<file path="config.mk">
export PLATFORM = asap7
export DESIGN_NAME = mux_pair_rx
export DESIGN_NICKNAME = d
export VERILOG_FILES = /design/src/rtl/mux_pair_rx.sv
export SDC_FILE = /design/constraint.sdc
export NUM_CORES = 1
export LEC_CHECK = 0
export BUFFER_PORTS_ARGS = -buffer_cell BUFx2_ASAP7_75t_R
export CORE_ASPECT_RATIO = 0.7
export CORE_UTILIZATION = 50
export CORNER = WC
export DETAILED_ROUTE_END_ITERATION = 10
export GPL_ROUTABILITY_DRIVEN = 0
export PLACE_DENSITY_LB_ADDON = 0.3
export SLEW_MARGIN = 10
export SYNTH_ARGS = -nofsm -noshare
export SYNTH_HDL_FRONTEND = slang
export SYNTH_SLANG_ARGS = --single-unit
</file>
<file path="constraint.sdc">
# times in ps, capacitances in fF
create_clock -name clk -period 890 [get_ports clk]
set_input_delay 44.5 -clock clk [delete_from_list [all_inputs] [get_ports clk]]
set_output_delay 44.5 -clock clk [all_outputs]
set_load 2 [all_outputs]
</file>
<file path="src/rtl/mux_pair_rx.sv">
// mux_pair_rx: re-pairs sel=0/sel=1 halves of a muxed bus into one word pair.
// Ports: din/din_sel/din_valid/din_ready in; out1/out2/out_valid/out_ready out; seq_err, pair_cnt.
module mux_pair_rx #(
  parameter int W     = 8,
  parameter int CNT_W = 16
) (
  input  logic             clk,
  input  logic             rst,
  input  logic [W-1:0]     din,
  input  logic             din_sel,
  input  logic             din_valid,
  output logic             din_ready,
  output logic [W-1:0]     out1,
  output logic [W-1:0]     out2,
  output logic             out_valid,
  input  logic             out_ready,
  output logic             seq_err,
  output logic [CNT_W-1:0] pair_cnt
);

  typedef enum logic [1:0] {
    EMPTY = 2'd0,
    HALF  = 2'd1,
    FULL  = 2'd2
  } state_t;

  state_t state_q;
  state_t state_d;

  logic [W-1:0] a_q;
  logic         acc;
  logic         load_a;
  logic         load_pair;
  logic         clr_valid;
  logic         err_d;

  // Ready never looks at din_valid; in FULL it opens only when the pair drains.
  assign din_ready = ~rst & ((state_q != FULL) | out_ready);
  assign acc       = din_valid & din_ready;

  always_ff @(posedge clk) begin
    if (rst) state_q <= EMPTY;
    else     state_q <= state_d;
  end

  always_comb begin
    state_d = state_q;
    unique case (state_q)
      EMPTY: begin
        if (acc && !din_sel) state_d = HALF;
      end
      HALF: begin
        if (acc && din_sel) state_d = FULL;
      end
      FULL: begin
        if (out_ready) begin
          if (acc && !din_sel) state_d = HALF;
          else                 state_d = EMPTY;
        end
      end
      default: state_d = EMPTY;
    endcase
  end

  always_comb begin
    load_a    = 1'b0;
    load_pair = 1'b0;
    clr_valid = 1'b0;
    err_d     = 1'b0;
    unique case (state_q)
      EMPTY: begin
        if (acc) begin
          load_a = !din_sel;
          err_d  = din_sel;
        end
      end
      HALF: begin
        if (acc) begin
          load_pair = din_sel;
          load_a    = !din_sel;
          err_d     = !din_sel;
        end
      end
      FULL: begin
        // acc here implies out_ready, so the drain and accept coincide.
        clr_valid = out_ready;
        if (acc) begin
          load_a = !din_sel;
          err_d  = din_sel;
        end
      end
      default: ;
    endcase
  end

  always_ff @(posedge clk) begin
    if (rst) begin
      a_q       <= '0;
      out1      <= '0;
      out2      <= '0;
      out_valid <= 1'b0;
      seq_err   <= 1'b0;
      pair_cnt  <= '0;
    end else begin
      seq_err <= err_d;
      if (load_a) a_q <= din;
      if (load_pair) begin
        out1      <= a_q;
        out2      <= din;
        out_valid <= 1'b1;
        pair_cnt  <= pair_cnt + 1'b1;
      end else if (clr_valid) begin
        out_valid <= 1'b0;
      end
    end
  end

endmodule

</file>
Word level (Yosys, flattened, before mapping)

Index checks and enable logic that the tools add are counted.

Register bits after elaboration: 44
Input port bits: 13
Output and inout port bits: 35
Word-level logic and storage cells: 39

Add/sub/neg operators: 1
Equal/unequal tests: 6
Mux-type cells: 13
Bitwise logic cells: 4
Reductions and logical operators: 8

Operators with widths:

| cell                  | number |
|---|---|
| $add 16x1->16 const B | 1 |
| $mux 1                | 8 |
| $ne 2x2->1 const B    | 4 |
| $mux 2                | 3 |
| $pmux 2 s3            | 1 |
| $reduce_and 3->1      | 1 |
| $reduce_or 3->1       | 1 |
| $and 1x1->1           | 2 |
| $eq 2x1->1 const B    | 1 |
| $eq 2x2->1 const B    | 1 |
| $logic_and 1x1->1     | 2 |
| $logic_not 2->1       | 1 |
| $pmux 1 s2            | 1 |
| $reduce_bool 2->1     | 1 |
| $reduce_or 2->1       | 1 |
| $logic_not 1->1       | 1 |
| $not 1->1             | 1 |
| $or 1x1->1            | 1 |

Longest topological paths before layout

Gate-level depths: netlist (run 1).

Depth after elaboration: 8
Depth in mapped cells: 7

Worst setup path before layout (run 1)

OpenSTA, ideal clock, no wires.

Kind: register -> register
Start point: reg state_q[0]
End point: reg pair_cnt[4]
Setup time: 27.3 ps
Arrival time: 359.6 ps
Setup slack: 503.1 ps
Stages on the path, launching flop included: 6
Buffers on the path: 1
Cells stage by stage: DFFHQNx1 -> INVx1 -> AND5x2 -> AND5x2 -> OA211x2 -> BUFx3

Longest elaborated chain between the ends: 6

RTL lines:

| element                | line | RTL |
|---|---|---|
| start, declared        | 27   | `state_t state_q;` |
| start signal, assigned | 43   | `else state_q <= state_d;` |
| $ne 2x2->1             | 38   | `assign din_ready = ~rst & ((state_q != FULL) \| out_ready);` |
| $or 1x1->1             | 38   |  |
| $and 1x1->1            | 38   |  |
| $and 1x1->1            | 39   | `assign acc = din_valid & din_ready;` |
| $mux 1                 | 78   | `if (acc) begin` |
| $mux 1 *               | 70   | `unique case (state_q)` |
| end signal, assigned   | 111  | `pair_cnt <= pair_cnt + 1'b1;` |
| end, declared          | 18   | `output logic [CNT_W-1:0] pair_cnt` |

Every way passes the cells marked *; elsewhere a longest branch is shown, timed or not.
A chain may end at the register's enable or synchronous reset.

Final worst setup path (run 1)

Same ends and word-level chain as after synthesis.

==> flow_metrics.tcl, run 1 <==
set metrics [dict create \
    syn_to_final_growth_pct 10.7 \
    cts_tree "built" \
    cts-buffers-inserted 5 \
    crit_family "simple AND/OR/NAND/NOR gates" \
    cp_slowest_stage_delay_ps 150 \
    drt_iter0_drc 61 \
    crit_path_start "state_q[0]$_SDFFE_PP0P_" \
    cp.depth 4 \
    fillers 310 \
    critical_path.slowest_cell "AND5x2" \
    io_pins 48 \
    relSlewSlack 0.201 \
    synth_area_leaders "DFFHQNx1, OA211x2, AOI221x1" \
    synth-async-reset-ratio 0 \
    r2r_start "state_q[0]$_SDFFE_PP0P_" \
    dr.pass1.iters 4 \
    reg2reg_slack_ps 414 \
    core_area_um2 61.6 \
    start_kind "flop" \
    dieArea_um2 100 \
    slew_viol_final 0 \
    ir_drop_v 0.000818 \
    status "finished clean" \
    setup_viol 0 \
    ys_ff_latch 44 \
    drc_errors 0 \
    syn-num-nets 256 \
    synth_ff_type "DFFHQNx1" \
    vias 2121 \
    grt.overflow.total 0 \
    dp_hpwl_um 375 \
    wl_m3_um 235 \
    crit_required_ps 949 \
    r2r_end "pair_cnt[4]$_SDFFE_PP0P_" \
    track_usage 0.0666 \
    wire_per_inst_um 1.66 \
    tightest_slew_ps 256 \
    cts_max_path_buffers 2 \
    insertedDiodeCount 0 \
    io_buffers 47 \
    crit_type "flop to flop" \
    cp_num_buf_inv 1 \
    rows 24 \
    grt_max_degree 36 \
    post-route-util 0.574 \
    drive_gt1_frac 0.416 \
    timing.max_cap.violations 0 \
    cp_common_cell "AND5x2" \
    cts-root-buf "BUFx2" \
    netlist_instances 243 \
    worstSkewPairLatency_ps 81 \
    ys_seq_area_frac 0.402 \
    wl_m4_um 51 \
    fin_worst_skew_ps 9.11 \
    fin_nets 286 \
    drt-m2-wl_um 229 \
    postPlaceCellArea_um2 33.8 \
    clock_sinks 44 \
    grt_pass1_vias 1992 \
    path_cells "INVx1 -> AND5x2 -> AND5x2 -> OA211x2" \
    fin_crit_sh 0.535 \
    critPathCapture "pair_cnt[4]$_SDFFE_PP0P_" \
    grt_setup_unrepaired "no" \
    ant_nets 0 \
    end_kind "flop" \
    postLayoutCellArea_um2 35.3 \
    yosys.area.top_type "DFFHQNx1" \
    crit_arrival_ps 535 \
    min_path_type "primary input to flop" \
    final.min_clock_period_ps 476 \
    crit_fanout 35 \
    fmax_mhz 2100 \
    yosysTopAreaCellShare 0.402 \
    ys_types 27 \
    htree_levels 2 \
    clkSlewWorstSetupHoldPaths_ps 63 \
    power.leakage_uw 0.450 \
    syn_area_per_cell_um2 0.131 \
    finalHoldViolCount 0 \
    die_h_um 8.68 \
    synth_area_um2 31.9 \
    yosysWarnings 1 \
    wl_um 536 \
    via_per_inst 6.59 \
    p_per_area_nw_per_um2 2340 \
    start_util 0.518 \
    setup_tns_ps 0 \
    grt_pass1_wl_um 889 \
    rr_worst_depth 4 \
    die_w_um 11.5 \
]
==> metal layers <==
layer / global-route usage / share of wire / up-vias
M1: - / - / 865
M2: 0.155 / 0.43 / 1103
M3: 0.124 / 0.44 / 125
M4: 0.0277 / 0.095 / 28
M5: 0.0179 / 0.035 / 0
M6: 0 / 0 / 0
M7: 0 / 0 / -
==> sequential cells by signal, indices dropped and copies added (netlist names) <==
signal,count
a_q,8
out1,8
out2,8
out_valid,1
pair_cnt,16
seq_err,1
state_q,2
==> layout make-up <==
type	count	area (µm²)	area share
clock buffers	7	0.773	0.0219
clock inverters	1	0.102	0.00289
inverters	40	1.78	0.0504
multi-input cells	126	14.4	0.407
flip-flops and latches	44	12.8	0.363
well taps	48	1.40	0.0396
repair buffers	56	4.08	0.116
==> cells by family (layout without fill, tap and decap cells) <==
group / after synthesis / in the layout / synth area share
xor+xnor: 1 / 1 / 0.00503
buf+inv: 73 / 104 / 0.148
simple gates: 79 / 79 / 0.250
compound gates: 46 / 46 / 0.195
flops: 44 / 44 / 0.402
==> placed cells by master, fill, tap and decap left out, drive strengths merged <==
master,n
OR2,14
XNOR2,1
AND3,5
BUF,63
DFFHQN,44
AND4,1
AOI221,9
NOR3,2
OA31,1
NAND2,10
INV,41
OAI21,3
AOI211,3
NOR2,17
OA211,19
OA21,3
AND5,7
OR5,2
OR4,9
AO21,8
AND2,3
OR3,9
==> synth_stat cells, types with 4 or more instances <==
master,count
DFFHQNx1,44
INVx1,38
OA211x2,19
NOR2x1,17
BUFx3,16
OR2x2,14
BUFx2,13
NAND2x1,10
AOI221x1,9
OR3x1,9
OR4x1,9
AND3x1,5
AND5x1,4
AO21x1,4
AO21x2,4
BUFx6f,4
==> tightest hold or removal path, stage by stage <==
cell	delay, ps
BUFx2	23
BUFx2	36
AND3x1	27
==> timing repair <==
action	4_1_cts	5_1_grt
setup buffers	0	0
hold buffers	9	0
hold endpoints to repair	9	0
resized for setup	0	0
==> worst min-delay path by stage <==
stage | startpoint | endpoint | slack, ps | cells past startpoint
after global routing | din_valid | seq_err$_SDFF_PP0_ | 11 | 3
final | din_valid | seq_err$_SDFF_PP0_ | 17 | 3
after detailed placement | din_valid | seq_err$_SDFF_PP0_ | 89 | 2
after floorplan | din_valid | seq_err$_SDFF_PP0_ | 47 | 1
after global placement | pair_cnt[13]$_SDFFE_PP0P_ | pair_cnt[13]$_SDFFE_PP0P_ | 89 | 1
after CTS | din_valid | seq_err$_SDFF_PP0_ | 15 | 3
==> power breakdown <==
part	internal [µW]	total, µW	switching (µW)
clock network	12.6	27.7	15.1
registers	47.2	48.0	0.705
logic	2.94	7.18	3.92
total	62.7	82.8	19.7
==> metrics by stage <==
| stage | total power (µW) | setup WS (ps) | hold slack, ps | instances |
|---|---|---|---|---|
| 3_3_place_gp | 56.6 | 342 | 89.4 | 305 |
| 2_1_floorplan | 55.5 | 503 | 47.4 | 243 |
| 6_report | 82.8 | 414 | 17.4 | 322 |
| 3_5_place_dp | 56.6 | 336 | 89.2 | 305 |
| 4_1_cts | 83.3 | 415 | 14.6 | 322 |
| 5_1_grt | 85.4 | 395 | 11.1 | 322 |
No activity file was read; power rests on OpenSTA's default activity.
==> inputs of run 2 (changes only) <==
--- a/config.mk
+++ b/config.mk
@@ -5,6 +5,7 @@
 export SDC_FILE = /design/constraint.sdc
 export NUM_CORES = 1
 export LEC_CHECK = 0
+export ABC_AREA = 1
 export BUFFER_PORTS_ARGS = -buffer_cell BUFx2_ASAP7_75t_R
 export CORE_ASPECT_RATIO = 0.7
 export CORE_UTILIZATION = 50
==> constraint.sdc (replaced) <==
# times in ps, capacitances in fF
create_clock -name clk -period 400 [get_ports clk]
set_input_delay 20 -clock clk [delete_from_list [all_inputs] [get_ports clk]]
set_output_delay 20 -clock clk [all_outputs]
set_load 2 [all_outputs]
==> flow_metrics.tcl, run 2 <==
set metrics [dict create \
    cts_max_path_buffers 2 \
    ant_nets 0 \
    netlist_instances 252 \
    cts-root-buf "BUFx2" \
    setup_viol 0 \
    fin_worst_skew_ps 9.66 \
    multiInputGateArea_um2 16.1 \
    worstSkewPairLatency_ps 84 \
    syn-num-nets 265 \
    start_util 0.522 \
    status "finished clean" \
    drive_gt1_frac 0.386 \
    crit_family "simple AND/OR/NAND/NOR gates" \
    grt_setup_unrepaired "yes" \
    seq_area_um2 12.8 \
    htree_levels 2 \
    yosys.area.top_type "DFFHQNx1" \
    p_per_area_nw_per_um2 4310 \
    crit_path_start "state_q[1]$_SDFFE_PP0P_" \
    drc_errors 0 \
    rows 24 \
    synth-async-reset-ratio 0 \
    io_pins 48 \
    die_h_um 8.75 \
    grt.overflow.total 0 \
    fin_crit_sh 0.975 \
    crit_type "flop to flop" \
    ys_ff_latch 44 \
    crit_arrival_ps 452 \
    cp_common_cell "NAND2x2" \
    via_per_inst 5.98 \
    setup_tns_ps 0 \
    clkSlewWorstSetupHoldPaths_ps 67 \
    drt_iter0_drc 45 \
    die_w_um 11.6 \
    ys_types 27 \
    core_area_um2 62.3 \
    ys_seq_area_frac 0.394 \
    clock_sinks 44 \
    timing.max_cap.violations 0 \
    holdWs_ps 10.8 \
    cp_slowest_stage_delay_ps 104 \
    start_kind "flop" \
    r2r_end "pair_cnt[4]$_SDFFE_PP0P_" \
    wl_um 556 \
    cp.depth 8 \
    synth_area_um2 32.5 \
    vias 2254 \
    crit_fanout 21 \
    cp_num_buf_inv 2 \
    fmax_mhz 2560 \
    crit_required_ps 462 \
    postLayoutCellArea_um2 39.2 \
    reg2reg_slack_ps 10 \
    fin_nets 341 \
    final_common_cell "BUFx2" \
    cts-buffers-inserted 5 \
    io_buffers 47 \
    track_usage 0.0703 \
    critical_path.slowest_cell "DFFHQNx1" \
    dieArea_um2 102 \
    insertedDiodeCount 0 \
    syn_to_final_growth_pct 20.7 \
    min_delay_path_depth 4 \
    final.min_clock_period_ps 390 \
    power_uw 169 \
    tightest_slew_ps 209 \
    ir_drop_v 0.00170 \
    grt_pass1_wl_um 948 \
    path_cells "INVx3 -> NAND2x2 -> OAI21x1 -> NOR3x1 -> NAND2x2 -> BUFx10 -> AND2x2 -> OA21x2" \
    postPlaceCellArea_um2 36.8 \
    fillers 355 \
    finalHoldViolCount 0 \
    yosysTopAreaCellShare 0.394 \
    yosysWarnings 1 \
    grt_max_degree 29 \
    final_cell_mix "BUFx2, DFFHQNx1, INVx1" \
    end_kind "flop" \
    dr.pass1.iters 2 \
    dp_hpwl_um 408 \
    relSlewSlack 0.348 \
    largest_reg_flops 16 \
    yosysMostFrequentCell "DFFHQNx1" \
    synth_area_leaders "DFFHQNx1, AOI21x1, INVx1" \
    syn_area_per_cell_um2 0.129 \
    synthTopCellsByCount "DFFHQNx1, INVx1, AOI21x1" \
    grt_pass1_vias 2186 \
    regMostFlops "pair_cnt" \
    critPathCapture "pair_cnt[4]$_SDFFE_PP0P_" \
    cts_tree "built" \
    power.leakage_uw 0.532 \
    rr_worst_depth 8 \
    wire_per_inst_um 1.47 \
    slew_viol_final 0 \
    min_path_type "primary input to flop" \
    synth_ff_type "DFFHQNx1" \
    r2r_start "state_q[1]$_SDFFE_PP0P_" \
]
run 2: changes by cell type in the layout (fill, tap and decap cells not counted), moves of 13 or more:
cell,previous run,this run
OA211x2,19,0
OR2x2,14,1
OAI21x1,3,16
AOI21x1,0,38
BUFx2,61,81
run 2: cell type report:
| type | count | area share |
|---|---|---|
| multi-input combinational | 149 | 0.410 |
| sequential | 44 | 0.327 |
| timing repair buffer | 81 | 0.158 |
| inverter | 47 | 0.0546 |
| tap | 48 | 0.0357 |
| clock buffer | 5 | 0.00929 |
| clock inverter | 3 | 0.00557 |
run 2: worst min-delay path, stage by stage:
cell    delay (ps)
BUFx2           23
BUFx2           28
AND3x1          23
OA21x2          34
run 2: what timing repair did:
item | in CTS | in global routing
setup buffers | 0 | 5
hold buffers | 18 | 1
gates resized for setup | 0 | 5
endpoints found under the hold margin | 18 | 1
endpoints found under the setup margin | 0 | 14
run 2: cells by family (layout without fill, tap and decap cells):
group                  after synthesis  after routing  share of synthesized area
AO/OA/AOI/OAI                       80             80                      0.272
XOR/XNOR                             5              5                     0.0247
buffers and inverters               59            136                      0.112
flip-flops                          44             44                      0.394
AND/OR/NAND/NOR                     64             64                      0.198
run 2: through the flow:
| step | util | setup slack [ps] | cells |
|---|---|---|---|
| floorplan | - | 28.0 | 252 |
| global placement | 0.590 | 28.4 | 345 |
| detailed placement | 0.590 | 21.3 | 345 |
| CTS | 0.621 | 4.30 | 371 |
| global route | 0.630 | -3.48 | 377 |
| finish | 0.630 | 9.81 | 377 |
run 2: routing by layer:
layer / vias up / wire length [µm] / global-route usage
M3: 94 / 248 / 0.128
M7: - / 0 / 0
M5: 0 / 26 / 0.0261
M1: 952 / - / -
M6: 0 / 0 / 0
M2: 1171 / 239 / 0.163
M4: 37 / 41 / 0.0279
run 2: worst min-delay path by stage:
stage          slack [ps]                      end  startpoint
2_1_floorplan          31     out2[0]$_SDFFE_PP0P_      din[0]
6_report               11      a_q[7]$_SDFFE_PP0P_      din[7]
5_1_grt                 6      a_q[7]$_SDFFE_PP0P_      din[7]
3_5_place_dp           63     out2[5]$_SDFFE_PP0P_      din[5]
4_1_cts                 3  state_q[1]$_SDFFE_PP0P_   out_ready
3_3_place_gp           62     out2[3]$_SDFFE_PP0P_      din[3]
run 2: report_power, final:
part           switching, µW  internal, µW
clock network           34.4          12.8
registers               1.09           104
logic                   8.67          7.84
total                   44.1           125
==> inputs of run 3 (changes only) <==
--- a/config.mk
+++ b/config.mk
@@ -13,6 +13,8 @@
 export DETAILED_ROUTE_END_ITERATION = 10
 export GPL_ROUTABILITY_DRIVEN = 0
 export PLACE_DENSITY_LB_ADDON = 0.3
+export REMOVE_ABC_BUFFERS = 1
+export SETUP_SLACK_MARGIN = 2.0
 export SLEW_MARGIN = 10
 export SYNTH_ARGS = -nofsm -noshare
 export SYNTH_HDL_FRONTEND = slang
==> flow_metrics.tcl, run 3 (synthesized netlist as in run 2, its figures left out) <==
set metrics [dict create \
    io_pins 48 \
    insertedDiodeCount 0 \
    fillers 339 \
    cts-root-buf "BUFx2" \
    comb_power_share 0.097 \
    final_cell_mix "BUFx2, DFFHQNx1, INVx1" \
    ant_nets 0 \
    die_h_um 8.75 \
    drt-m2-wl_um 221 \
    fmax_mhz 2570 \
    vias 2207 \
    rows 24 \
    regMostFlops "pair_cnt" \
    post-route-util 0.627 \
    dr.pass1.iters 2 \
    end_kind "flop" \
    track_usage 0.0684 \
    min_path_type "primary input to flop" \
    relSlewSlack 0.331 \
    crit_type "flop to flop" \
    syn_to_final_growth_pct 20.1 \
    die_w_um 11.6 \
    grt_max_degree 29 \
    wl_m3_um 256 \
    drc_errors 0 \
    clock_sinks 44 \
    finalHoldViolCount 0 \
    r2r_start "state_q[1]$_SDFFE_PP0P_" \
    via_per_inst 5.90 \
    wl_m4_um 43 \
    power_switching_uw 43.8 \
    clkSlewWorstSetupHoldPaths_ps 66 \
    final.min_clock_period_ps 389 \
    min_from "din[0]" \
    crit_required_ps 462 \
    core_area_um2 62.3 \
    crit_fanout 18 \
    p_clk_frac 0.292 \
    fin_crit_sh 0.972 \
    wl_um 537 \
    crit_path_start "state_q[1]$_SDFFE_PP0P_" \
    drive_gt1_frac 0.377 \
    ir_drop_v 0.00147 \
    fin_nets 338 \
    timing.max_cap.violations 0 \
    drt_iter0_drc 40 \
    dieArea_um2 102 \
    power.leakage_uw 0.526 \
    tightest_slew_ps 214 \
    p_per_area_nw_per_um2 4400 \
    grt.overflow.total 0 \
    swShare 0.255 \
    crit_arrival_ps 450 \
    slew_viol_final 0 \
    status "finished clean" \
    final_common_cell "BUFx2" \
    largest_reg_flops 16 \
    worstSkewPairLatency_ps 83 \
    dp_hpwl_um 386 \
    cts_max_path_buffers 2 \
    htree_levels 2 \
    wire_per_inst_um 1.44 \
    io_buffers 47 \
    fin_worst_skew_ps 9.10 \
    grt_pass1_vias 2156 \
    cts-buffers-inserted 5 \
    setup_tns_ps 0 \
    start_kind "flop" \
    start_util 0.522 \
    setup_viol 0 \
    grt_pass1_wl_um 912 \
    power.share.sequential 0.611 \
    cts_tree "built" \
    power.internal_uw 128 \
]
[run 3: cell count changes in the layout (fill, tap and decap cells not counted), sizes merged]
cell and delta:
INV -1, BUF -2
[run 3: critical path, stage by stage (launching register included)]
cell and delay [ps]:
DFFHQNx1 104, INVx3 22, NAND2x2 18, OAI21x1 34, NOR2x1 31, AND3x1 31
BUFx10 45, NAND2x2 34, NAND2x1 21, AOI21x1 24
[run 3: power by group through the flow]
stage	Combinational, µW	Sequential (µW)	Clock, µW
floorplan	9.01	109	0
global placement	14.0	109	0
detailed placement	14.1	109	0
CTS	16.4	105	51.4
global route	17.7	105	54.3
finish	16.8	105	50.1
[run 3: through the flow]
step	power [µW]	setup slack [ps]	instances	hold slack, ps	instance area (µm²)
after CTS	173	10.0	370	1.99	38.7
after floorplan	118	-158	240	11.3	31.0
after global routing	177	-0.431	374	4.70	39.1
after global placement	123	20.8	344	62.5	36.7
after detailed placement	124	16.0	344	63.1	36.7
final	172	11.1	374	11.2	39.1
[run 3: repair_timing]
item                                    4_1_cts  5_1_grt
resized for setup                             1        2
pin swaps                                     0        3
endpoints found under the setup margin        2        9
endpoints found under the hold margin        18        1
hold buffers                                 18        1
setup buffers                                 0        3
[run 3: final cells by class]
type                    count  area, µm²  area share
clock buffers               6      0.481      0.0123
multi-input cells         149       16.1       0.411
well taps                  48       1.40      0.0358
repair buffers             78       5.96       0.153
flip-flops and latches     44       12.8       0.328
clock inverters             2      0.175     0.00448
inverters                  47       2.14      0.0549
[run 3: per-layer routing]
layer / global-route usage / up-vias / part of all wire
M4: 0.0271 / 24 / 0.080
M1: - / 946 / -
M2: 0.148 / 1154 / 0.41
M3: 0.138 / 83 / 0.48
M7: 0 / - / 0
M5: 0.0187 / 0 / 0.028
M6: 0 / 0 / 0
[run 3: path summary, 6_finish.rpt]
path,slack (ps),end,cells after the start
worst min-delay path,11,a_q[0]$_SDFFE_PP0P_,4
worst min register to register,71,out1[1]$_SDFFE_PP0P_,1
worst max-delay path,11,pair_cnt[10]$_SDFFE_PP0P_,9
worst max register to register,11,pair_cnt[10]$_SDFFE_PP0P_,9
